<file path="src/rtl/sie_rx_ctrl_if.sv">
// Receive-side bus of the serial interface engine: line bits in, SIPO
// control out/parallel byte in, framed byte stream out.
interface sie_rx_ctrl_if;
    logic       bit_valid;
    logic       bit_in;
    logic       se0;
    logic       sipo_ser;
    logic       sipo_shift_en;
    logic       sipo_clr;
    logic [7:0] sipo_par;
    logic [7:0] rx_data;
    logic       rx_valid;
    logic       rx_sop;
    logic       rx_eop;
    logic       rx_err;
    logic [1:0] rx_err_code;
    logic       busy;

    // Sequencer view
    modport slave (
        input  bit_valid, bit_in, se0, sipo_par,
        output sipo_ser, sipo_shift_en, sipo_clr,
        output rx_data, rx_valid, rx_sop, rx_eop, rx_err, rx_err_code, busy
    );

    // Line / SIPO / protocol-layer view
    modport master (
        output bit_valid, bit_in, se0, sipo_par,
        input  sipo_ser, sipo_shift_en, sipo_clr,
        input  rx_data, rx_valid, rx_sop, rx_eop, rx_err, rx_err_code, busy
    );
endinterface

</file>
<file path="src/rtl/sie_rx_ctrl.sv">
// USB receive sequencer: SYNC hunt, bit unstuffing, SIPO drive and byte
// framing with start/end/error indications.
module sie_rx_ctrl #(
    parameter logic [7:0] SYNC_PATTERN = 8'h80,
    parameter int         STUFF_LEN    = 6,
    parameter int         MAX_BYTES    = 67
) (
    input  logic      clk,
    input  logic      rst,
    sie_rx_ctrl_if.slave bus
);
    localparam logic [2:0] STUFF_N = 3'(STUFF_LEN);
    localparam logic [6:0] MAX_N   = 7'(MAX_BYTES);

    typedef enum logic [2:0] {IDLE, HUNT, DATA, EOP, ERR} state_t;

    state_t     state, state_nx;
    logic [7:0] hunt, hunt_nx, hunt_sh;
    logic [2:0] bit_cnt, bit_nx;
    logic [6:0] byte_cnt, byte_nx;
    logic [2:0] ones_cnt, ones_nx;
    logic       shift_req, clr_req, eop_req, err_req, done_req, sop_req;
    logic [1:0] code_nx;

    // Byte completion pipeline: [1] shift in flight, [2] SIPO byte ready
    logic [2:1] vld_pipe, sop_pipe;
    logic       eop_p1;

    logic       sipo_ser_q, sipo_shift_q, sipo_clr_q;
    logic [7:0] rx_data_q;
    logic       rx_valid_q, rx_sop_q, rx_eop_q, rx_err_q;
    logic [1:0] rx_code_q;

    // Next-state and per-bit control decisions
    always_comb begin
        state_nx  = state;
        hunt_nx   = hunt;
        hunt_sh   = {bus.bit_in, hunt[7:1]};
        bit_nx    = bit_cnt;
        byte_nx   = byte_cnt;
        ones_nx   = ones_cnt;
        shift_req = 1'b0;
        clr_req   = 1'b0;
        eop_req   = 1'b0;
        err_req   = 1'b0;
        code_nx   = 2'b00;
        done_req  = 1'b0;
        sop_req   = 1'b0;
        case (state)
            IDLE: if (bus.bit_valid && !bus.se0 && !bus.bit_in) begin
                hunt_nx  = {bus.bit_in, 7'b0};
                state_nx = HUNT;
            end
            HUNT: if (bus.bit_valid) begin
                if (bus.se0) begin
                    state_nx = IDLE;
                end else begin
                    hunt_nx = hunt_sh;
                    if (hunt_sh == SYNC_PATTERN) begin
                        clr_req  = 1'b1;
                        bit_nx   = 3'd0;
                        byte_nx  = 7'd0;
                        // trailing 1 of SYNC counts toward the stuffing run
                        ones_nx  = 3'd1;
                        state_nx = DATA;
                    end
                end
            end
            DATA: if (bus.bit_valid) begin
                if (bus.se0) begin
                    state_nx = EOP;
                    if (bit_cnt == 3'd0 && byte_cnt != 7'd0) begin
                        eop_req = 1'b1;
                    end else begin
                        err_req = 1'b1;
                        code_nx = 2'b10;
                    end
                end else if (ones_cnt == STUFF_N) begin
                    if (!bus.bit_in) begin
                        ones_nx = 3'd0;
                    end else begin
                        err_req  = 1'b1;
                        code_nx  = 2'b01;
                        state_nx = ERR;
                    end
                end else begin
                    shift_req = 1'b1;
                    bit_nx    = bit_cnt + 3'd1;
                    ones_nx   = bus.bit_in ? ones_cnt + 3'd1 : 3'd0;
                    if (bit_cnt == 3'd7) begin
                        if (byte_cnt == MAX_N) begin
                            err_req  = 1'b1;
                            code_nx  = 2'b11;
                            state_nx = ERR;
                        end else begin
                            done_req = 1'b1;
                            sop_req  = (byte_cnt == 7'd0);
                            byte_nx  = byte_cnt + 7'd1;
                        end
                    end
                end
            end
            EOP: if (bus.bit_valid && !bus.se0) state_nx = IDLE;
            ERR: if (bus.bit_valid && bus.se0) state_nx = EOP;
            default: state_nx = IDLE;
        endcase
    end

    // State and bit/byte/stuffing counters
    always_ff @(posedge clk or negedge rst) begin
        if (!rst) begin
            state    <= IDLE;
            hunt     <= 8'h00;
            bit_cnt  <= 3'd0;
            byte_cnt <= 7'd0;
            ones_cnt <= 3'd0;
        end else begin
            state    <= state_nx;
            hunt     <= hunt_nx;
            bit_cnt  <= bit_nx;
            byte_cnt <= byte_nx;
            ones_cnt <= ones_nx;
        end
    end

    // SIPO drive: one-cycle shift or clear strobe after the deciding bit
    always_ff @(posedge clk or negedge rst) begin
        if (!rst) begin
            sipo_ser_q   <= 1'b0;
            sipo_shift_q <= 1'b0;
            sipo_clr_q   <= 1'b0;
        end else begin
            sipo_shift_q <= shift_req;
            sipo_clr_q   <= clr_req;
            if (shift_req) sipo_ser_q <= bus.bit_in;
        end
    end

    // Byte capture, end-of-packet delay and error reporting
    always_ff @(posedge clk or negedge rst) begin
        if (!rst) begin
            vld_pipe   <= '0;
            sop_pipe   <= '0;
            eop_p1     <= 1'b0;
            rx_data_q  <= 8'h00;
            rx_valid_q <= 1'b0;
            rx_sop_q   <= 1'b0;
            rx_eop_q   <= 1'b0;
            rx_err_q   <= 1'b0;
            rx_code_q  <= 2'b00;
        end else begin
            vld_pipe   <= {vld_pipe[1], done_req};
            sop_pipe   <= {sop_pipe[1], sop_req};
            eop_p1     <= eop_req;
            rx_eop_q   <= eop_p1;
            rx_err_q   <= err_req;
            rx_valid_q <= vld_pipe[2];
            rx_sop_q   <= vld_pipe[2] & sop_pipe[2];
            if (vld_pipe[2]) rx_data_q <= bus.sipo_par;
            if (err_req)     rx_code_q <= code_nx;
        end
    end

    assign bus.sipo_ser      = sipo_ser_q;
    assign bus.sipo_shift_en = sipo_shift_q;
    assign bus.sipo_clr      = sipo_clr_q;
    assign bus.rx_data       = rx_data_q;
    assign bus.rx_valid      = rx_valid_q;
    assign bus.rx_sop        = rx_sop_q;
    assign bus.rx_eop        = rx_eop_q;
    assign bus.rx_err        = rx_err_q;
    assign bus.rx_err_code   = rx_code_q;
    assign bus.busy          = (state != IDLE);
endmodule

</file>
<file path="src/flat_wrapper.sv">
// flat-port wrapper written by rule: the top's interface ports become plain ports
module sie_rx_ctrl_flat 
#(
    parameter logic [7:0] SYNC_PATTERN = 8'h80,
    parameter int         STUFF_LEN    = 6,
    parameter int         MAX_BYTES    = 67
)
  (clk, rst, bus_bit_valid, bus_bit_in, bus_se0, bus_sipo_par, bus_sipo_ser, bus_sipo_shift_en, bus_sipo_clr, bus_rx_data, bus_rx_valid, bus_rx_sop, bus_rx_eop, bus_rx_err, bus_rx_err_code, bus_busy);
  sie_rx_ctrl_if bus_i ();
  input  logic clk;
  input  logic rst;
  input wire logic [$bits(bus_i.bit_valid)-1:0] bus_bit_valid;
  input wire logic [$bits(bus_i.bit_in)-1:0] bus_bit_in;
  input wire logic [$bits(bus_i.se0)-1:0] bus_se0;
  input wire logic [$bits(bus_i.sipo_par)-1:0] bus_sipo_par;
  output wire logic [$bits(bus_i.sipo_ser)-1:0] bus_sipo_ser;
  output wire logic [$bits(bus_i.sipo_shift_en)-1:0] bus_sipo_shift_en;
  output wire logic [$bits(bus_i.sipo_clr)-1:0] bus_sipo_clr;
  output wire logic [$bits(bus_i.rx_data)-1:0] bus_rx_data;
  output wire logic [$bits(bus_i.rx_valid)-1:0] bus_rx_valid;
  output wire logic [$bits(bus_i.rx_sop)-1:0] bus_rx_sop;
  output wire logic [$bits(bus_i.rx_eop)-1:0] bus_rx_eop;
  output wire logic [$bits(bus_i.rx_err)-1:0] bus_rx_err;
  output wire logic [$bits(bus_i.rx_err_code)-1:0] bus_rx_err_code;
  output wire logic [$bits(bus_i.busy)-1:0] bus_busy;
  assign bus_i.bit_valid = bus_bit_valid;
  assign bus_i.bit_in = bus_bit_in;
  assign bus_i.se0 = bus_se0;
  assign bus_i.sipo_par = bus_sipo_par;
  assign bus_sipo_ser = bus_i.sipo_ser;
  assign bus_sipo_shift_en = bus_i.sipo_shift_en;
  assign bus_sipo_clr = bus_i.sipo_clr;
  assign bus_rx_data = bus_i.rx_data;
  assign bus_rx_valid = bus_i.rx_valid;
  assign bus_rx_sop = bus_i.rx_sop;
  assign bus_rx_eop = bus_i.rx_eop;
  assign bus_rx_err = bus_i.rx_err;
  assign bus_rx_err_code = bus_i.rx_err_code;
  assign bus_busy = bus_i.busy;
  sie_rx_ctrl #(.SYNC_PATTERN(SYNC_PATTERN), .STUFF_LEN(STUFF_LEN), .MAX_BYTES(MAX_BYTES)) u_core (.clk(clk), .rst(rst), .bus(bus_i));
endmodule
</file>
<file path="config.mk">
export PLATFORM = asap7
export DESIGN_NAME = sie_rx_ctrl_flat
export DESIGN_NICKNAME = d
export VERILOG_FILES = /design/src/rtl/sie_rx_ctrl_if.sv /design/src/rtl/sie_rx_ctrl.sv /design/src/flat_wrapper.sv
export SDC_FILE = /design/constraint.sdc
export NUM_CORES = 1
export LEC_CHECK = 0
export BUFFER_PORTS_ARGS = -buffer_cell BUFx2_ASAP7_75t_R
export CAP_MARGIN = 20
export CORE_MARGIN = 0.5
export CORE_UTILIZATION = 30
export CORNER = BC
export CTS_BUF_LIST = BUFx4_ASAP7_75t_R BUFx8_ASAP7_75t_R BUFx16f_ASAP7_75t_R
export CTS_CLUSTER_DIAMETER = 50
export DETAILED_ROUTE_END_ITERATION = 8
export SLEW_MARGIN = 10
export SYNTH_ARGS = -nofsm -noshare
export SYNTH_HDL_FRONTEND = slang
export SYNTH_SLANG_ARGS = --single-unit
</file>
<file path="constraint.sdc">
# times in ps, capacitances in fF
create_clock -name clk -period 235 [get_ports clk]
set_input_delay 23.5 -clock clk [delete_from_list [all_inputs] [get_ports clk]]
set_output_delay 23.5 -clock clk [all_outputs]
set_load 5 [all_outputs]
</file>
<file path="asap7_excerpts/config.mk">
# Excerpt of asap7/config.mk
# A value set with ?= is a default, which the design's own settings replace.
export DONT_USE_CELLS          = *x1p*_ASAP7* *xp*_ASAP7*
export DONT_USE_CELLS          += SDF* ICG*
export MIN_ROUTING_LAYER       ?= M2
export MIN_CLK_ROUTING_LAYER   ?= M4
export MAX_ROUTING_LAYER       ?= M7
</file>
<file path="asap7_excerpts/tech.lef">
# Excerpt of asap7/lef/asap7_tech_1x_201209.lef
LAYER M2
  TYPE ROUTING ;
  DIRECTION HORIZONTAL ;
  WIDTH 0.018 ;
  PITCH 0.045 0.036 ;
END M2
LAYER M3
  TYPE ROUTING ;
  DIRECTION VERTICAL ;
  PITCH 0.036 ;
  WIDTH 0.018 ;
END M3
LAYER M4
  TYPE ROUTING ;
  DIRECTION HORIZONTAL ;
  PITCH 0.048 ;
  WIDTH 0.024 ;
END M4
LAYER M5
  TYPE ROUTING ;
  DIRECTION VERTICAL ;
  PITCH 0.048 ;
  WIDTH 0.024 ;
END M5
LAYER M6
  TYPE ROUTING ;
  DIRECTION HORIZONTAL ;
  PITCH 0.064 ;
  WIDTH 0.032 ;
END M6
LAYER M7
  TYPE ROUTING ;
  DIRECTION VERTICAL ;
  PITCH 0.064 ;
  WIDTH 0.032 ;
  TYPE ROUTING ;
  DIRECTION VERTICAL ;
END M7
# Excerpt of asap7/lef/asap7sc7p5t_28_R_1x_220121a.lef
SITE asap7sc7p5t
  CLASS CORE ;
  SIZE 0.054 BY 0.270 ;
END asap7sc7p5t
</file>
<file path="asap7_excerpts/setRC.tcl">
# Excerpt of asap7/setRC.tcl
# kohm/um and fF/um, for estimates until the routed wires are extracted.
set_layer_rc -layer M2 -resistance 4.62311E-02 -capacitance 1.84542E-01
set_layer_rc -layer M3 -resistance 3.63251E-02 -capacitance 1.53955E-01
set_layer_rc -layer M4 -resistance 2.03083E-02 -capacitance 1.89434E-01
set_layer_rc -layer M5 -resistance 1.93005E-02 -capacitance 1.71593E-01
set_layer_rc -layer M6 -resistance 1.18619E-02 -capacitance 1.76146E-01
set_layer_rc -layer M7 -resistance 1.25311E-02 -capacitance 1.47030E-01
set_wire_rc -signal -resistance 3.23151E-02 -capacitance 1.73323E-01
set_wire_rc -clock -resistance 5.13971E-02 -capacitance 1.44549E-01
</file>
<file path="asap7_excerpts/cells.lib">
/* Excerpt of the cell library that the flow read, with its values unchanged. It holds, for a
   selection of cell families, the type with the most total area after synthesis (run 1). Some cells
   of the worst setup path after synthesis (run 1) are included. Some of that path's arcs have their
   delay table, with only the index points near the path's slews and loads. Of an arc's conditions,
   only those that set its delay on the path are kept. Further tables are examples, with their first
   few index points only. All files have the units and conditions of the first. Everything else is
   left out. */
/* asap7/lib/NLDM/asap7sc7p5t_AO_RVT_FF_nldm_211120.lib.gz */
library (asap7sc7p5t_AO_RVT_FF_nldm_211120) {
  delay_model : table_lookup;
  capacitive_load_unit (1,ff);
  leakage_power_unit : "1pW";
  time_unit : "1ps";
  voltage_unit : "1V";
  nom_temperature : 0;
  nom_voltage : 0.77;
  operating_conditions (PVT_0P77V_0C) {
    process : 1;
    temperature : 0;
    voltage : 0.77;
  }
  cell (AO21x1_ASAP7_75t_R) {
    area : 0.08748;
    leakage_power () {
      value : 82.0151;
    }
    pin (Y) {
      direction : output;
      function : "(A1 * A2) + (B)";
      max_capacitance : 46.08;
    }
    pin (A1) {
      direction : input;
      capacitance : 0.620008;
    }
    pin (A2) {
      direction : input;
      capacitance : 0.634173;
    }
    pin (B) {
      direction : input;
      capacitance : 0.634463;
    }
  }
}
/* asap7/lib/NLDM/asap7sc7p5t_INVBUF_RVT_FF_nldm_220122.lib.gz */
library (asap7sc7p5t_INVBUF_RVT_FF_nldm_211120) {
  lu_table_template (delay_template_7x7_x1) {
    variable_1 : input_net_transition;
    variable_2 : total_output_net_capacitance;
  }
  cell (BUFx6f_ASAP7_75t_R) {
    area : 0.1458;
    pin (Y) {
      direction : output;
      function : "A";
      max_capacitance : 184.32;
      timing () {
        related_pin : "A";
        timing_sense : positive_unate;
        timing_type : combinational;
        cell_rise (delay_template_7x7_x1) {
          index_1 ("5, 10, 20");
          index_2 ("5.76, 11.52");
          values ( \
            "12.8783, 15.8158", \
            "14.4453, 17.3573", \
            "17.0001, 19.9247" \
          );
        }
      }
    }
    pin (A) {
      direction : input;
      capacitance : 1.33316;
    }
  }
  cell (INVx1_ASAP7_75t_R) {
    area : 0.04374;
    leakage_power () {
      value : 32.6162;
    }
    pin (Y) {
      direction : output;
      function : "!A";
      max_capacitance : 46.08;
    }
    pin (A) {
      direction : input;
      capacitance : 0.683716;
    }
  }
}
/* asap7/lib/NLDM/asap7sc7p5t_OA_RVT_FF_nldm_211120.lib.gz */
library (asap7sc7p5t_OA_RVT_FF_nldm_211120) {
  lu_table_template (delay_template_7x7_x1) {
    variable_1 : input_net_transition;
    variable_2 : total_output_net_capacitance;
  }
  cell (OA33x2_ASAP7_75t_R) {
    area : 0.1458;
    pin (Y) {
      direction : output;
      function : "(A1 * B1) + (A1 * B2) + (A1 * B3) + (A2 * B1) + (A2 * B2) + (A2 * B3) + (A3 * B1) + (A3 * B2) + (A3 * B3)";
      max_capacitance : 92.16;
      timing () {
        related_pin : "A1";
        timing_sense : positive_unate;
        timing_type : combinational;
        when : "(!A2 * !A3 * B1 * B2 * B3)";
        cell_fall (delay_template_7x7_x1) {
          index_1 ("20, 40");
          index_2 ("1.44, 2.88, 5.76");
          values ( \
            "32.0717, 35.1144, 39.9605", \
            "35.2909, 38.3525, 43.2102" \
          );
        }
      }
    }
    pin (A1) {
      direction : input;
      capacitance : 0.578531;
    }
    pin (A2) {
      direction : input;
      capacitance : 0.549407;
    }
    pin (A3) {
      direction : input;
      capacitance : 0.613542;
    }
    pin (B1) {
      direction : input;
      capacitance : 0.612837;
    }
    pin (B2) {
      direction : input;
      capacitance : 0.593412;
    }
    pin (B3) {
      direction : input;
      capacitance : 0.648884;
    }
  }
}
/* asap7/lib/NLDM/asap7sc7p5t_SIMPLE_RVT_FF_nldm_211120.lib.gz */
library (asap7sc7p5t_SIMPLE_RVT_FF_nldm_250407) {
  lu_table_template (delay_template_7x7) {
    variable_1 : input_net_transition;
    variable_2 : total_output_net_capacitance;
  }
  cell (AND2x4_ASAP7_75t_R) {
    area : 0.1458;
    pin (Y) {
      direction : output;
      function : "(A * B)";
      max_capacitance : 184.32;
      timing () {
        related_pin : "B";
        timing_sense : positive_unate;
        timing_type : combinational;
        cell_rise (delay_template_7x7) {
          index_1 ("40, 80, 160");
          index_2 ("2.88, 5.76, 11.52");
          values ( \
            "21.4356, 23.9774, 28.3677", \
            "25.8018, 28.368, 32.7724", \
            "31.0228, 33.8, 38.2879" \
          );
        }
      }
    }
    pin (A) {
      direction : input;
      capacitance : 1.12829;
    }
    pin (B) {
      direction : input;
      capacitance : 1.0873;
    }
  }
  cell (NAND2x1_ASAP7_75t_R) {
    area : 0.08748;
    pin (Y) {
      direction : output;
      function : "(!A) + (!B)";
      max_capacitance : 46.08;
      timing () {
        related_pin : "B";
        timing_sense : negative_unate;
        timing_type : combinational;
        cell_fall (delay_template_7x7) {
          index_1 ("5, 10");
          index_2 ("2.88, 5.76, 11.52");
          values ( \
            "9.56679, 15.401, 26.994", \
            "11.0664, 16.9149, 28.5445" \
          );
        }
      }
    }
    pin (A) {
      direction : input;
      capacitance : 1.07898;
    }
    pin (B) {
      direction : input;
      capacitance : 1.08055;
    }
  }
  cell (NAND2x2_ASAP7_75t_R) {
    area : 0.1458;
    pin (Y) {
      direction : output;
      function : "(!A) + (!B)";
      max_capacitance : 92.16;
      timing () {
        related_pin : "A";
        timing_sense : negative_unate;
        timing_type : combinational;
        cell_rise (delay_template_7x7) {
          index_1 ("10, 20");
          index_2 ("1.44, 2.88, 5.76");
          values ( \
            "9.34862, 11.3785, 15.3199", \
            "12.2252, 14.6549, 18.7669" \
          );
        }
      }
    }
    pin (A) {
      direction : input;
      capacitance : 2.09909;
    }
    pin (B) {
      direction : input;
      capacitance : 2.22176;
    }
  }
}
/* asap7/lib/NLDM/asap7sc7p5t_SEQ_RVT_FF_nldm_220123.lib */
library (asap7sc7p5t_SEQ_RVT_FF_nldm_220123) {
  lu_table_template (delay_template_7x7) {
    variable_1 : input_net_transition;
    variable_2 : total_output_net_capacitance;
  }
  power_lut_template (passive_power_template_7x1) {
    variable_1 : input_transition_time;
  }
  cell (DFFASRHQNx1_ASAP7_75t_R) {
    area : 0.37908;
    leakage_power () {
      value : 190.671;
    }
    pin (QN) {
      direction : output;
      function : "IQN";
      max_capacitance : 46.08;
      timing () {
        related_pin : "CLK";
        timing_sense : non_unate;
        timing_type : rising_edge;
        cell_rise (delay_template_7x7) {
          index_1 ("5, 10");
          index_2 ("2.88, 5.76, 11.52");
          values ( \
            "46.3054, 55.9834, 72.4464", \
            "47.8334, 57.5094, 74.0094" \
          );
        }
      }
    }
    pin (CLK) {
      direction : input;
      capacitance : 0.503152;
      internal_power () {
        when : "(!D * !RESETN * !SETN * !QN)";
        rise_power (passive_power_template_7x1) {
          index_1 ("5, 10, 20");
          values ( \
            "0.3345, 0.32966, 0.324972" \
          );
        }
      }
    }
    pin (D) {
      direction : input;
      capacitance : 0.623429;
    }
    pin (RESETN) {
      direction : input;
      capacitance : 0.802909;
    }
    pin (SETN) {
      direction : input;
      capacitance : 1.16446;
    }
    ff (IQN,IQNN) {
      clear : "!SETN";
      clocked_on : "CLK";
      next_state : "!D";
      preset : "!RESETN";
    }
  }
}
</file>
Use of the excerpt's cells after synthesis (run 1)
{ "synth_cell_usage": {"columns": ["lib_cell", "n", "area_um2"], "rows": [
  ["DFFASRHQNx1", 45, 17.059],
  ["INVx1", 38, 1.662],
  ["AO21x1", 16, 1.400],
  ["NAND2x1", 11, 0.962],
  ["BUFx6f", 3, 0.437],
  ["NAND2x2", 2, 0.292],
  ["AND2x4", 1, 0.146],
  ["OA33x2", 1, 0.146],
  ["types not in the excerpt (27)", 110, 11.649],
  ["total", 227, 33.753]
]} }

Cell delays on the worst setup path before layout (run 1)
No wires, ideal clock.
{ "synth_launch": {"path_type": "register to register", "launch_clock_arrival_ps": 0.0} }
{ "synth_path_arcs": {"columns": ["lib_cell", "pins", "edges", "input_transition_ps", "fanout", "load_cap_fF", "arc_delay_ps"], "rows": [
  ["DFFASRHQNx1", "CLK to QN", "rise to rise", 0.0, 7, 5.62, 54.0],
  ["AND2x4", "B to Y", "rise to rise", 43.0, 5, 3.46, 22.3],
  ["AND4x1", "D to Y", "rise to rise", 10.1, 1, 1.33, 24.6],
  ["BUFx6f", "A to Y", "rise to rise", 14.2, 8, 5.96, 15.6],
  ["NAND2x1", "B to Y", "rise to fall", 9.5, 7, 5.28, 15.8],
  ["OA33x2", "A1 to Y", "fall to fall", 27.6, 2, 3.42, 37.3],
  ["NAND2x2", "A to Y", "fall to rise", 17.4, 1, 0.62, 10.2]
]} }
{ "synth_capture": {"t_arrival_ps": 179.7, "required_ps": 220.0, "path_slack_ps": 40.4} }

==> results of run 1 <==
-- cells in the final DEF (no fill, tap or decap), drive strengths merged --
master / n
OR4: 4
NAND2: 13
AND5: 1
AND2: 15
AO221: 2
OA21: 4
XOR2: 1
OA33: 1
AND3: 13
NOR2: 8
OR2: 2
AO22: 3
DFFASRHQN: 45
AND4: 10
OR3: 14
BUF: 46
AOI211: 2
AOI21: 5
TIEHI: 45
MAJ: 1
OA31: 2
OAI22: 8
INV: 41
AOI22: 3
OAI21: 6
OA211: 1
AO21: 16
-- synthesized netlist by cell type (all sizes together) --
library cell | n | area share
AND2 | 15 | 0.041
AND3 | 13 | 0.034
AND4 | 10 | 0.031
AND5 | 1 | 0.0035
AO21 | 16 | 0.041
AO22 | 3 | 0.013
AO221 | 2 | 0.0086
AOI21 | 5 | 0.017
AOI211 | 2 | 0.010
AOI22 | 3 | 0.013
BUF | 7 | 0.022
DFFASRHQN | 45 | 0.51
INV | 39 | 0.051
MAJ | 1 | 0.0039
NAND2 | 13 | 0.037
NOR2 | 8 | 0.021
OA21 | 4 | 0.012
OA211 | 1 | 0.0035
OA31 | 2 | 0.013
OA33 | 1 | 0.0043
OAI21 | 6 | 0.021
OAI22 | 8 | 0.035
OR2 | 2 | 0.0052
OR3 | 14 | 0.036
OR4 | 4 | 0.012
TIEHI | 1 | 0.0013
XOR2 | 1 | 0.0048
-- worst max-delay path, stage by stage (launching register included) --
cell,delay [ps]
DFFASRHQNx1,47
AND2x4,19
AND4x1,41
AOI22x1,39
NOR2x1,23
AO22x2,21
-- worst max path at each step --
| stage | end | depth (start not counted) |
|---|---|---|
| after floorplan | u_core.bus.rx_err_code[1] | 6 |
| after global placement | u_core.byte_cnt[5] | 5 |
| after detailed placement | u_core.byte_cnt[5] | 5 |
| after CTS | u_core.byte_cnt[5] | 5 |
| after global routing | u_core.byte_cnt[5] | 5 |
| final | u_core.byte_cnt[5] | 5 |
-- final cells by class --
type,count,share of cell area
clock inverters,2,0.00321
repair buffers,41,0.0742
clock buffers,5,0.0125
well taps,78,0.0556
multi-input cells,135,0.347
inverters,39,0.0421
tie cells,45,0.0481
flip-flops and latches,45,0.417
-- state kept, by name, summed over array words and instances (netlist names), 2 cells and up --
name                    flops
u_core.state                3
u_core.bus.rx_data          8
u_core.bit_cnt              3
u_core.vld_pipe             2
u_core.byte_cnt             7
u_core.bus.rx_err_code      2
u_core.hunt                 7
u_core.sop_pipe             2
u_core.ones_cnt             3
-- power by group through the flow --
stage / registers [W] / clock network [W] / logic, W
final: 0.000469 / 0.000146 / 0.000498
after detailed placement: 0.000476 / 0 / 0.000496
after floorplan: 0.000462 / 0 / 0.000426
after CTS: 0.000469 / 0.000151 / 0.000500
after global placement: 0.000475 / 0 / 0.000491
after global routing: 0.000476 / 0.000158 / 0.000521
-- metrics by stage --
step	cell area, um^2	utilization	setup slack [ps]
floorplan	35.7	-	40.4
detailed placement	39.7	0.358	35.6
global route	40.9	0.369	25.3
finish	40.9	0.369	30.8
global placement	39.7	0.358	38.2
CTS	40.9	0.369	32.7
-- layer usage --
layer,up-vias,wire length (um)
M7,-,0
M6,0,0
M5,0,10
M4,12,49
M3,108,303
M2,1311,244
M1,895,-
-- timing repair --
| action | 4_1_cts | 5_1_grt |
|---|---|---|
| endpoints found under the setup margin | 0 | 0 |
| hold buffers | 8 | 0 |
| setup buffers | 0 | 0 |
| hold endpoints to repair | 8 | 0 |
-- logic make-up (layout without fill, tap and decap cells) --
group                    after synthesis  after routing
AND/OR/NAND/NOR                       80             80
AO/OA/AOI/OAI                         53             53
buffers and inverters                 46             87
flip-flops                            45             45
adder cells (fa/ha/maj)                1              1
other                                  1             45
XOR/XNOR                               1              1
==> impl.org, run 1 <==
** Status
- The run finished with clean final reports.

** Synthesis
- Combinational family with the most area after synthesis :: simple AND/OR/NAND/NOR gates
- The cell area that synthesis handed to floorplanning was 33.8 um^2.
- Number of distinct library cells after synthesis :: 35
- Of the total synthesized cell area, the portion taken by XOR and XNOR cells is 0.00475.
- For this run, the number of Yosys warnings is 1.
- After synthesis the netlist holds a flip-flop and latch count of 45.
- Cells after synthesis :: 227
- Compound-gate portion of the synthesized area :: 0.191
- Of the total synthesized cell area, the portion taken by AND, OR, NAND and NOR gates is 0.220.
- For this run, the register share of the synthesized area comes to 0.505.
- Arithmetic-cell share of the synthesized area counting full adders, half adders and majority gates :: 0.00389
- Mean instance size in the synthesized netlist :: between 0.1 and 0.15 um^2

** Worst setup path
- In this run the critical register-to-register path is launched from u_core.state[0].
- Crit Path Max Fanout :: 11
- The worst setup path is launched from a flop.
- In this run the worst setup path begins at u_core.state[0].
- In this run the register-to-register setup slack is just over 30 ps.
- For the worst setup path, the data required time is between 200 and 300 ps.
- The endpoint identified for the worst register-to-register timing path is u_core.byte_cnt[5].
- Worst reg-to-reg path cell count :: 5
- Type of destination of the critical path :: flop
- Worst setup path category :: flop to flop
- Crit path DAT :: approximately 230 ps

** Layout
- Filler Cell Count :: 560
- Number of diodes :: 0
- Of the cells placed in the final design, the portion with a size suffix greater than 1 is 0.263.
- Area growth, synth to finish :: 21.1%
- At the end of the flow, the number of nets in the layout was 325.
- The sequential cells in the finished layout cover a total of 17.1 um^2.
- The finished layout holds just under 400 standard cells, fillers aside.
- Summing all multi-input logic gate instances after layout gives ~14 um^2.

** Routing
- Total iterations of the first detailed-routing run :: 4
- Summed over all layers, the routed wires come to around 610 um.
- Using the TritonRoute via totals, the vias-per-cell ratio works out to 5.96.
- Detailed routing inserted a total of ~2300 vias.
- For this run, design rule violations remaining after detail routing come to 0.
- Starting DRC count in detailed routing :: 58
- In this run the remaining antenna-violating nets after routing total 0.
- After detailed routing, the average wire length per cell comes to about 1.6 um.

** Timing
- Of the available clock period, the critical path in the final layout requires 0.869.
- Maximum clock frequency :: roughly 4900 MHz
- Setup violations remaining at the end of the flow were counted as 0.
- Setup total negative slack on the finished layout was measured at 0 ps.
- Worst rel slew slack :: 0.538
- At the pin with the least slew margin, the transition time is 148 ps.
- The number of hold violations in the final report came to 0.
- RSZ-0062 raised after global routing :: no
- Worst hold slack across all endpoints :: approximately 3.6 ps
- The worst path needs roughly 200 ps of the cycle, external delays included.
- Final number of max-transition violations :: 0
- Maximum clock skew at final layout :: between 3 and 4 ps

** Global route
- GRT Overall Usage :: 0.0574
- GR Layer Usage M2 :: 0.137
- M2 is the most crowded layer.
- Largest net degree at the start of global routing :: 46
- Global routing M3 resource utilization :: 0.112
- The via count of the first global-routing pass came to 2142.
- Final global-route overflow total :: 0
- For this run, global-route usage on M4 was measured as 0.0184.
- The first global-routing pass estimated 1010 um of wire.

** Power and ir drop
- Of the total power, the share spent switching nets is 0.416.
- Comb power frac :: 0.447
- The share of total power dissipated in sequential elements is 0.421.
- For this design the total switching power over the nets is about 0.00046 W.
- Cell internal power was estimated by the tool at around 0.00065 W.
- Power density relative to cell area :: approximately 27000 nW/um^2
- Leakage power summed over all cells :: 18.3 nW
- Maximum ir drop on the vdd rail :: ~8 mV
- Summing internal, switching and leakage power gives 0.00111 W.
- Of the total power, the clock network draws 0.132.

** Floorplan
- The floorplan step set the die width to about 12 um.
- 31 I/O pins were placed.
- The initialized floorplan defines 39 standard-cell rows.
- Die footprint :: roughly 130 um^2
- The floorplan step defined a core boundary enclosing approximately 110 um^2.
- Effective utilization at floorplan :: 0.304
- The die is 11.6 um tall.

** Clock tree
- The H-tree was split into 2 levels.
- Cell at the root of the clock tree :: BUFx4
- Clock-pin slew was measured on the worst setup and hold paths at around 19 ps.
- Clock tree synthesis found a total of between 40 and 50 sinks.
- Number of buffers inserted during clock tree synthesis :: 5
- Count of cells resized by post-cts repair :: 0
- Clock latency on the worst-skew pair, taken at its later pin, is 43 ps.
- The longest clock path from root to sink contains 2 buffers.
- Clock tree from TritonCTS :: done

** Min path
- The worst hold path belongs to the class primary input to flop.
- Counting instances, the worst hold path has a depth of 3.
- For hold timing, the worst endpoint is u_core.bus.rx_data[2].
- The worst hold path begins at bus_sipo_par[2].

** Job
- Max capacitance violation total :: 0

** Placed design
- Estimated wirelength of the detail-placed design :: roughly 460 um
- During placement, the flow inserted port buffers numbering 30.
- Routability-driven placement finished with a final weighted congestion of about 0.54.
- Number of instances in the placed design :: around 380
(Power assumes the default switching activity.)
==> run 2: changes to the inputs <==
--- a/config.mk
+++ b/config.mk
@@ -7,6 +7,7 @@
 export LEC_CHECK = 0
 export BUFFER_PORTS_ARGS = -buffer_cell BUFx2_ASAP7_75t_R
 export CAP_MARGIN = 20
+export CORE_ASPECT_RATIO = 1.5
 export CORE_MARGIN = 0.5
 export CORE_UTILIZATION = 30
 export CORNER = BC
==> run 2 against run 1 <==
Global-route usage rose by 0.069 points; cell count is 4.4% higher; worst hold slack got worse by 1.7 ps; non-clock buffer count did not move; sequential cell count did not move; die area up 0.31%; utilization is 1.2 points higher; register-to-register slack about the same; critical path depth is the same; combinational power about the same.
==> impl.org, run 2 (synthesis results as in run 1) <==
** Placed design
- Timing analysis after detailed placement gives a worst setup slack of 34.9 ps.
- Number of port buffers :: 30
- Estimated wirelength of the detail-placed design :: 458 um
- GPL Wtd Cong :: approximately 0.48
- In this run, placement finished with an instance count of between 300 and 400.

** Global route
- Across every metal layer, demand over resource in global routing totals 0.0581.
- Global-route wire length before repair :: just under 1000 um
- Entering global routing, the biggest net connects between 40 and 50 pins.
- Final global-route overflow total :: 0
- Via count of the first global-routing pass :: roughly 2300

** Min path
- Worst hold-check path type :: primary input to flop

** Layout
- The number of antenna diodes in the final layout is 0.
- Number of standard cells in the final layout excluding fillers :: 407
- For this run, the post-layout net count is approximately 330.
- Final cell utilization of the core :: 0.381
- Of the cells placed in the final design, the portion with a size suffix greater than 1 is 0.265.
- Filler Cell Count :: roughly 550
- The register with the most flip-flops in the layout has 8 of them.
- Compared with the post-synthesis result, the final layout area differs by 22.8%.
- Commonest cells after routing, fill and taps aside :: DFFASRHQNx1 (45), TIEHIx1 (45), INVx1 (38), BUFx2 (38), AO21x1 (16)

** Floorplan
- CORE AREA :: 109 um^2
- For this configuration, the core starts out at a cell density of 0.310.
- Boundary pin count :: 31
- The die covers roughly 140 um^2.
- Horiz. Die Dim :: roughly 9.7 um
- Die outline height :: about 14 um
- In this run the core area contains 47 standard-cell rows.

** Routing
- Vias per std cell :: ~5.6
- The first routing iteration left 67 violations.
- Routed M2 length :: between 200 and 250 um
- Total iterations of the first detailed-routing run :: 2
- In the routed design, unresolved DRC markers number 0.
- In the detailed route, the total length drawn on M3 is 336 um.
- Wire length on M4 :: approximately 38 um
- After detailed routing, the average wire length per cell comes to roughly 1.5 um.
- The detail route stage leaves a number of antenna-violating nets equal to 0.
- After detailed routing, the total wire length is ~590 um.
- Routed via count :: 2278

** Power and ir drop
- Across the VDD grid, the largest voltage drop is 6.39 mV.
- Power density relative to cell area :: 27100 nW/um^2
- Leakage power summed over all cells :: 18.4 nW
- Internal power comes to roughly 0.00065 W.
- In this run the power spent charging and discharging nets is 0.000469 W.
- Switching fraction of total power :: 0.418
- Reg power frac :: 0.417
- Fraction of power consumed by the clock network :: 0.141
- Comb power frac :: 0.442

** Worst setup path
- Cell chain of the critical path :: AND2x4, AND4x1, AOI22x1, NOR2x1, AO22x2
- Crit path DAT :: about 230 ps
- Setup slack of the most critical reg-to-reg path :: 32 ps
- The critical path is of the flop to flop type.
- Type of destination of the critical path :: flop
- Critical path origin :: u_core.state[2]
- For the worst flop-to-flop path, the logic depth is 5.
- In this run the critical register-to-register path is captured at u_core.byte_cnt[5].
- For this run, the slowest stage of the critical path takes roughly 48 ps.
- CP endpoint :: u_core.byte_cnt[5]
- Startpoint of the worst register-to-register path :: u_core.state[2]
- Cell type of the slowest stage on the worst timing path :: DFFASRHQNx1
- Critical Path RT :: ~270 ps
- Crit Path Max Fanout :: 11
- CP Launch Type :: flop

** Timing
- Shortest period the worst path allows :: between 200 and 250 ps
- Worst setup margin :: approximately 32 ps
- Final number of max-transition violations :: 0
- Maximum clock skew at final layout :: 3.29 ps
- Post-route setup TNS :: 0 ps
- Setup violations remaining at the end of the flow were counted as 0.
- Post-route fraction of the period consumed by the critical path :: 0.866
- Count of final hold-check violations :: 0
- Worst hold slack across all endpoints :: about 1.8 ps
- Maximum clock frequency :: 4920 MHz
- RSZ-0062 raised after global routing :: no
- Worst rel slew slack :: 0.553
- Transition time at the pin with the least slew margin :: between 100 and 150 ps

** Clock tree
- Number of buffers inserted to repair setup after CTS :: 0
- Number of buffers inserted during clock tree synthesis :: 5
- Clock tree from TritonCTS :: done
- For this design, the sink count on the clock tree is 45.
- Clock-pin slew was measured on the worst setup and hold paths at between 20 and 25 ps.
- The tree is rooted in a BUFx4.
- CTS built an H-tree with a depth of 2.
- Clock latency of the later-clocked register in the worst-skew pair :: 43 ps
- Max clock buf depth :: 2

** Job
- The tool flagged a number of max-cap violations equal to 0.

** Status
- The flow ran to the end, and the final reports show no timing, DRC or antenna violations.
run 2: cell types whose count changed in the layout (fill, tap and decap cells not counted):
cell | previous run | this run
INVx3 | 1 | 0
INVx4 | 0 | 1
INVx5 | 0 | 1
run 2: critical path: cells and delay by family, from the launching register on:
| kind | cells | cell delay, ps |
|---|---|---|
| AO/OA/AOI/OAI | 2 | 59 |
| flip-flops | 1 | 48 |
| AND/OR/NAND/NOR | 3 | 81 |
run 2: stage by stage:
step | power, W | cell area [um^2]
final | 0.00112 | 41.5
after global routing | 0.00117 | 41.5
after CTS | 0.00113 | 41.5
after detailed placement | 0.000970 | 40.1
after global placement | 0.000966 | 40.1
after floorplan | 0.000888 | 35.7
run 2: layout make-up:
cell class	instances	area [um^2]	area share
Sequential cell	45	17.1	0.411
Tie cell	45	1.97	0.0475
Clock inverter	3	0.248	0.00598
Timing Repair Buffer	41	3.03	0.0731
Inverter	39	1.72	0.0415
Clock buffer	5	0.510	0.0123
Tap cell	94	2.74	0.0661
Multi-Input combinational cell	135	14.2	0.342
run 2: worst min-delay path by stage:
| stage | from | end | depth (start not counted) |
|---|---|---|---|
| 3_5_place_dp | u_core.vld_pipe[1] | u_core.vld_pipe[2] | 1 |
| 3_3_place_gp | u_core.eop_p1 | u_core.bus.rx_eop | 1 |
| 4_1_cts | bus_sipo_par[7] | u_core.bus.rx_data[7] | 3 |
| 2_1_floorplan | rst | u_core.bit_cnt[0] | 0 |
| 6_report | bus_sipo_par[3] | u_core.bus.rx_data[3] | 3 |
| 5_1_grt | bus_sipo_par[6] | u_core.bus.rx_data[6] | 3 |
run 2: power groups by stage:
stage / Combinational [W] / Clock (W) / Sequential (W)
2_1_floorplan: 0.000426 / 0 / 0.000462
6_report: 0.000496 / 0.000158 / 0.000468
5_1_grt: 0.000520 / 0.000171 / 0.000475
3_5_place_dp: 0.000495 / 0 / 0.000476
4_1_cts: 0.000499 / 0.000164 / 0.000468
3_3_place_gp: 0.000492 / 0 / 0.000474
run 2: per-layer routing:
metal | up-vias | global-route usage | part of all wire
M5 | 0 | 0.0203 | 0.024
M1 | 896 | - | -
M4 | 9 | 0.0132 | 0.064
M3 | 79 | 0.135 | 0.57
M2 | 1294 | 0.110 | 0.34
M7 | - | 0 | 0
M6 | 0 | 0 | 0
run 2: timing repair:
item / in CTS / in global routing
resized for setup: 0 / 0
endpoints found under the hold margin: 8 / 0
hold buffers: 8 / 0
==> run 3: changes to the inputs <==
--- a/config.mk
+++ b/config.mk
@@ -11,7 +11,6 @@
 export CORE_MARGIN = 0.5
 export CORE_UTILIZATION = 30
 export CORNER = BC
-export CTS_BUF_LIST = BUFx4_ASAP7_75t_R BUFx8_ASAP7_75t_R BUFx16f_ASAP7_75t_R
 export CTS_CLUSTER_DIAMETER = 50
 export DETAILED_ROUTE_END_ITERATION = 8
 export SLEW_MARGIN = 10
==> run 3 against run 2 <==
Critical endpoint unchanged; via count rose by 0.13%; power grew 2.6%; routed wire length is 1.0% higher; worst hold slack worse by 1.8 ps; maximum frequency is 0.14% lower; register-to-register slack barely moved; worst setup slack worse by 0.29 ps; clock skew up 0.56 ps; cell count did not move; sequential share of layout area decreased by 0.17 points.
==> impl.org, run 3 (synthesis results as in run 1) <==
** Worst setup path
- Setup slack of the most critical reg-to-reg path :: between 30 and 40 ps
- CP Launch Type :: flop
- Along the worst path, the maximum fanout reaches 11.
- The worst setup path is captured at a flop.
- The setup path with the least slack is of type flop to flop.
- In this run the critical register-to-register path is launched from u_core.state[2].
- At the worst endpoint, the required time is 266 ps.
- At the worst endpoint, the arrival time is between 200 and 250 ps.
- Measured in cells, the most critical reg-to-reg path has a length of 5.
- The endpoint identified for the worst register-to-register timing path is u_core.byte_cnt[5].

** Timing
- Final count of negative-setup-slack endpoints :: 0
- For the pin with the worst max-slew slack, the measured transition is approximately 150 ps.
- The final max-slew violation count came to 0.
- Post-route fraction of the period consumed by the critical path :: 0.867
- RSZ-0062 raised after global routing :: no
- The clock period could shrink to around 200 ps.
- Count of final hold-check violations :: 0
- Hold is met by 0.0112 ps.
- Worst rel slew slack :: 0.526
- Across the routed clock network, the largest skew measured is approximately 3.8 ps.
- In the final timing run, aggregate negative setup slack is 0 ps.
- For this run, the top clock speed supported by timing is about 4900 MHz.

** Layout
- The register with the most flip-flops in the layout has 8 of them.
- Compared with the post-synthesis result, the final layout area differs by 23.4%.
- Of the cells placed in the final design, the portion with a size suffix greater than 1 is 0.265.
- Filler Cell Count :: around 550
- For this run, the share of the core covered by cells in the final layout is 0.382.
- Number of nets in the finished design :: ~330
- The number of antenna diodes in the final layout is 0.
- In the layout the commonest cells are DFFASRHQNx1 (45), TIEHIx1 (45), INVx1 (38), BUFx2 (38), AO21x1 (16).

** Clock tree
- CTS HTree Levels :: 2
- Number of buffers inserted during clock tree synthesis :: 5
- CTS clk-pin slew, worst paths :: about 21 ps
- Counting along the longest clock path gives a buffer depth of 2.
- Gates resized during post-CTS repair numbered 0.
- TritonCTS Sinks :: between 40 and 50
- At the later pin of the worst-skew pair, clock insertion delay measures ~44 ps.
- Number of buffers inserted to repair setup after CTS :: 0
- Clock tree from TritonCTS :: done
- Cell at the root of the clock tree :: BUFx4
- Post-CTS Hold Buffers :: 8

** Routing
- After detailed routing, the wire length on M2 is ~200 um.
- The routed design uses about 340 um of M3 wire.
- Total iterations of the first detailed-routing run :: 2
- The detail route stage leaves a number of antenna-violating nets equal to 0.
- Dividing the detail-routed wire length by the instance count gives between 1 and 1.5 um.
- Overall routed net length :: roughly 600 um
- Vias per std cell :: around 5.6
- Wire length on M4 :: 41 um
- In this run, the number of DRC markers left after iteration 0 of detailed routing was 88.
- Summing over every cut layer, the via total after detailed routing is about 2300.
- After detailed routing, the number of remaining DRC violations is 0.

** Status
- Run status :: complete, no violations

** Power and ir drop
- The design draws 0.00115 W.
- Leakage power summed over all cells :: around 19 nW
- Maximum ir drop on the vdd rail :: between 6 and 7 mV
- Power density relative to cell area :: roughly 28000 nW/um^2

** Floorplan
- The core region is 109 um^2.
- The die is roughly 14 um tall.
- In this run the count of I/O pins placed on the die edge is 31.
- The initial utilization of the core area, before any placement, comes to 0.310.
- The floorplan step defined a die boundary enclosing approximately 140 um^2.
- Std-Cell Rows :: 47
- Horiz. Die Dim :: about 9.7 um

** Placed design
- Buffers placed on the I/O ports in this run total 30.
- Estimated wirelength of the detail-placed design :: 458 um
- GPL Wtd Cong :: 0.478

** Global route
- Entering global routing, the biggest net connects between 40 and 50 pins.
- Final global-route overflow total :: 0
- GRT Overall Usage :: 0.0583
- Global-route wire length before repair :: approximately 1000 um
- The via count of the first global-routing pass is 2250.

** Job
- Max capacitance violation total :: 0

** Min path
- The path class of the tightest hold or removal check is primary input to async pin.
==> run 3: power breakdown <==
group          switching [W]  total, W  leakage, nW  internal [W]
registers          0.0000971  0.000468         4.89      0.000371
logic               0.000273  0.000497         13.0      0.000223
clock network       0.000101  0.000187        0.756     0.0000861
total               0.000471   0.00115         18.6      0.000680
==> run 3: worst max-delay path, stage by stage (launching register included) <==
cell	delay (ps)
DFFASRHQNx1	48
AND2x4	18
AND4x1	41
AOI22x1	38
NOR2x1	23
AO22x2	20
==> run 3: layout make-up <==
cell class                 instances  area, um^2  area share
clock buffer                       6       0.744      0.0179
clock inverter                     2       0.190     0.00455
inverter                          39        1.72      0.0413
multi-input combinational        135        14.2       0.341
sequential                        45        17.1       0.410
tap                               94        2.74      0.0658
tie                               45        1.97      0.0473
timing repair buffer              41        3.03      0.0728
==> run 3: worst max-delay path by stage <==
stage                    startpoint  slack, ps  cells after the start                         to
floorplan           u_core.state[0]         40                      6  u_core.bus.rx_err_code[1]
global placement    u_core.state[0]         36                      5         u_core.byte_cnt[5]
detailed placement  u_core.state[0]         35                      5         u_core.byte_cnt[5]
CTS                 u_core.state[0]         32                      5         u_core.byte_cnt[5]
global route        u_core.state[2]         24                      5         u_core.byte_cnt[5]
finish              u_core.state[2]         31                      5         u_core.byte_cnt[5]
==> run 3: metal layers <==
metal  GRT usage  share of wire  up-vias
M2         0.110           0.34     1300
M5        0.0203          0.023        0
M7             0              0        -
M6             0              0        0
M4        0.0132          0.069        9
M1             -              -      896
M3         0.136           0.57       76
==> run 3: through the flow <==
stage / instance area (um^2) / instances / setup slack (ps)
4_1_cts: 41.6 / 407 / 32.1
3_3_place_gp: 40.1 / 391 / 36.3
3_5_place_dp: 40.1 / 391 / 34.9
2_1_floorplan: 35.7 / 271 / 40.4
5_1_grt: 41.6 / 407 / 24.3
6_report: 41.6 / 407 / 31.3
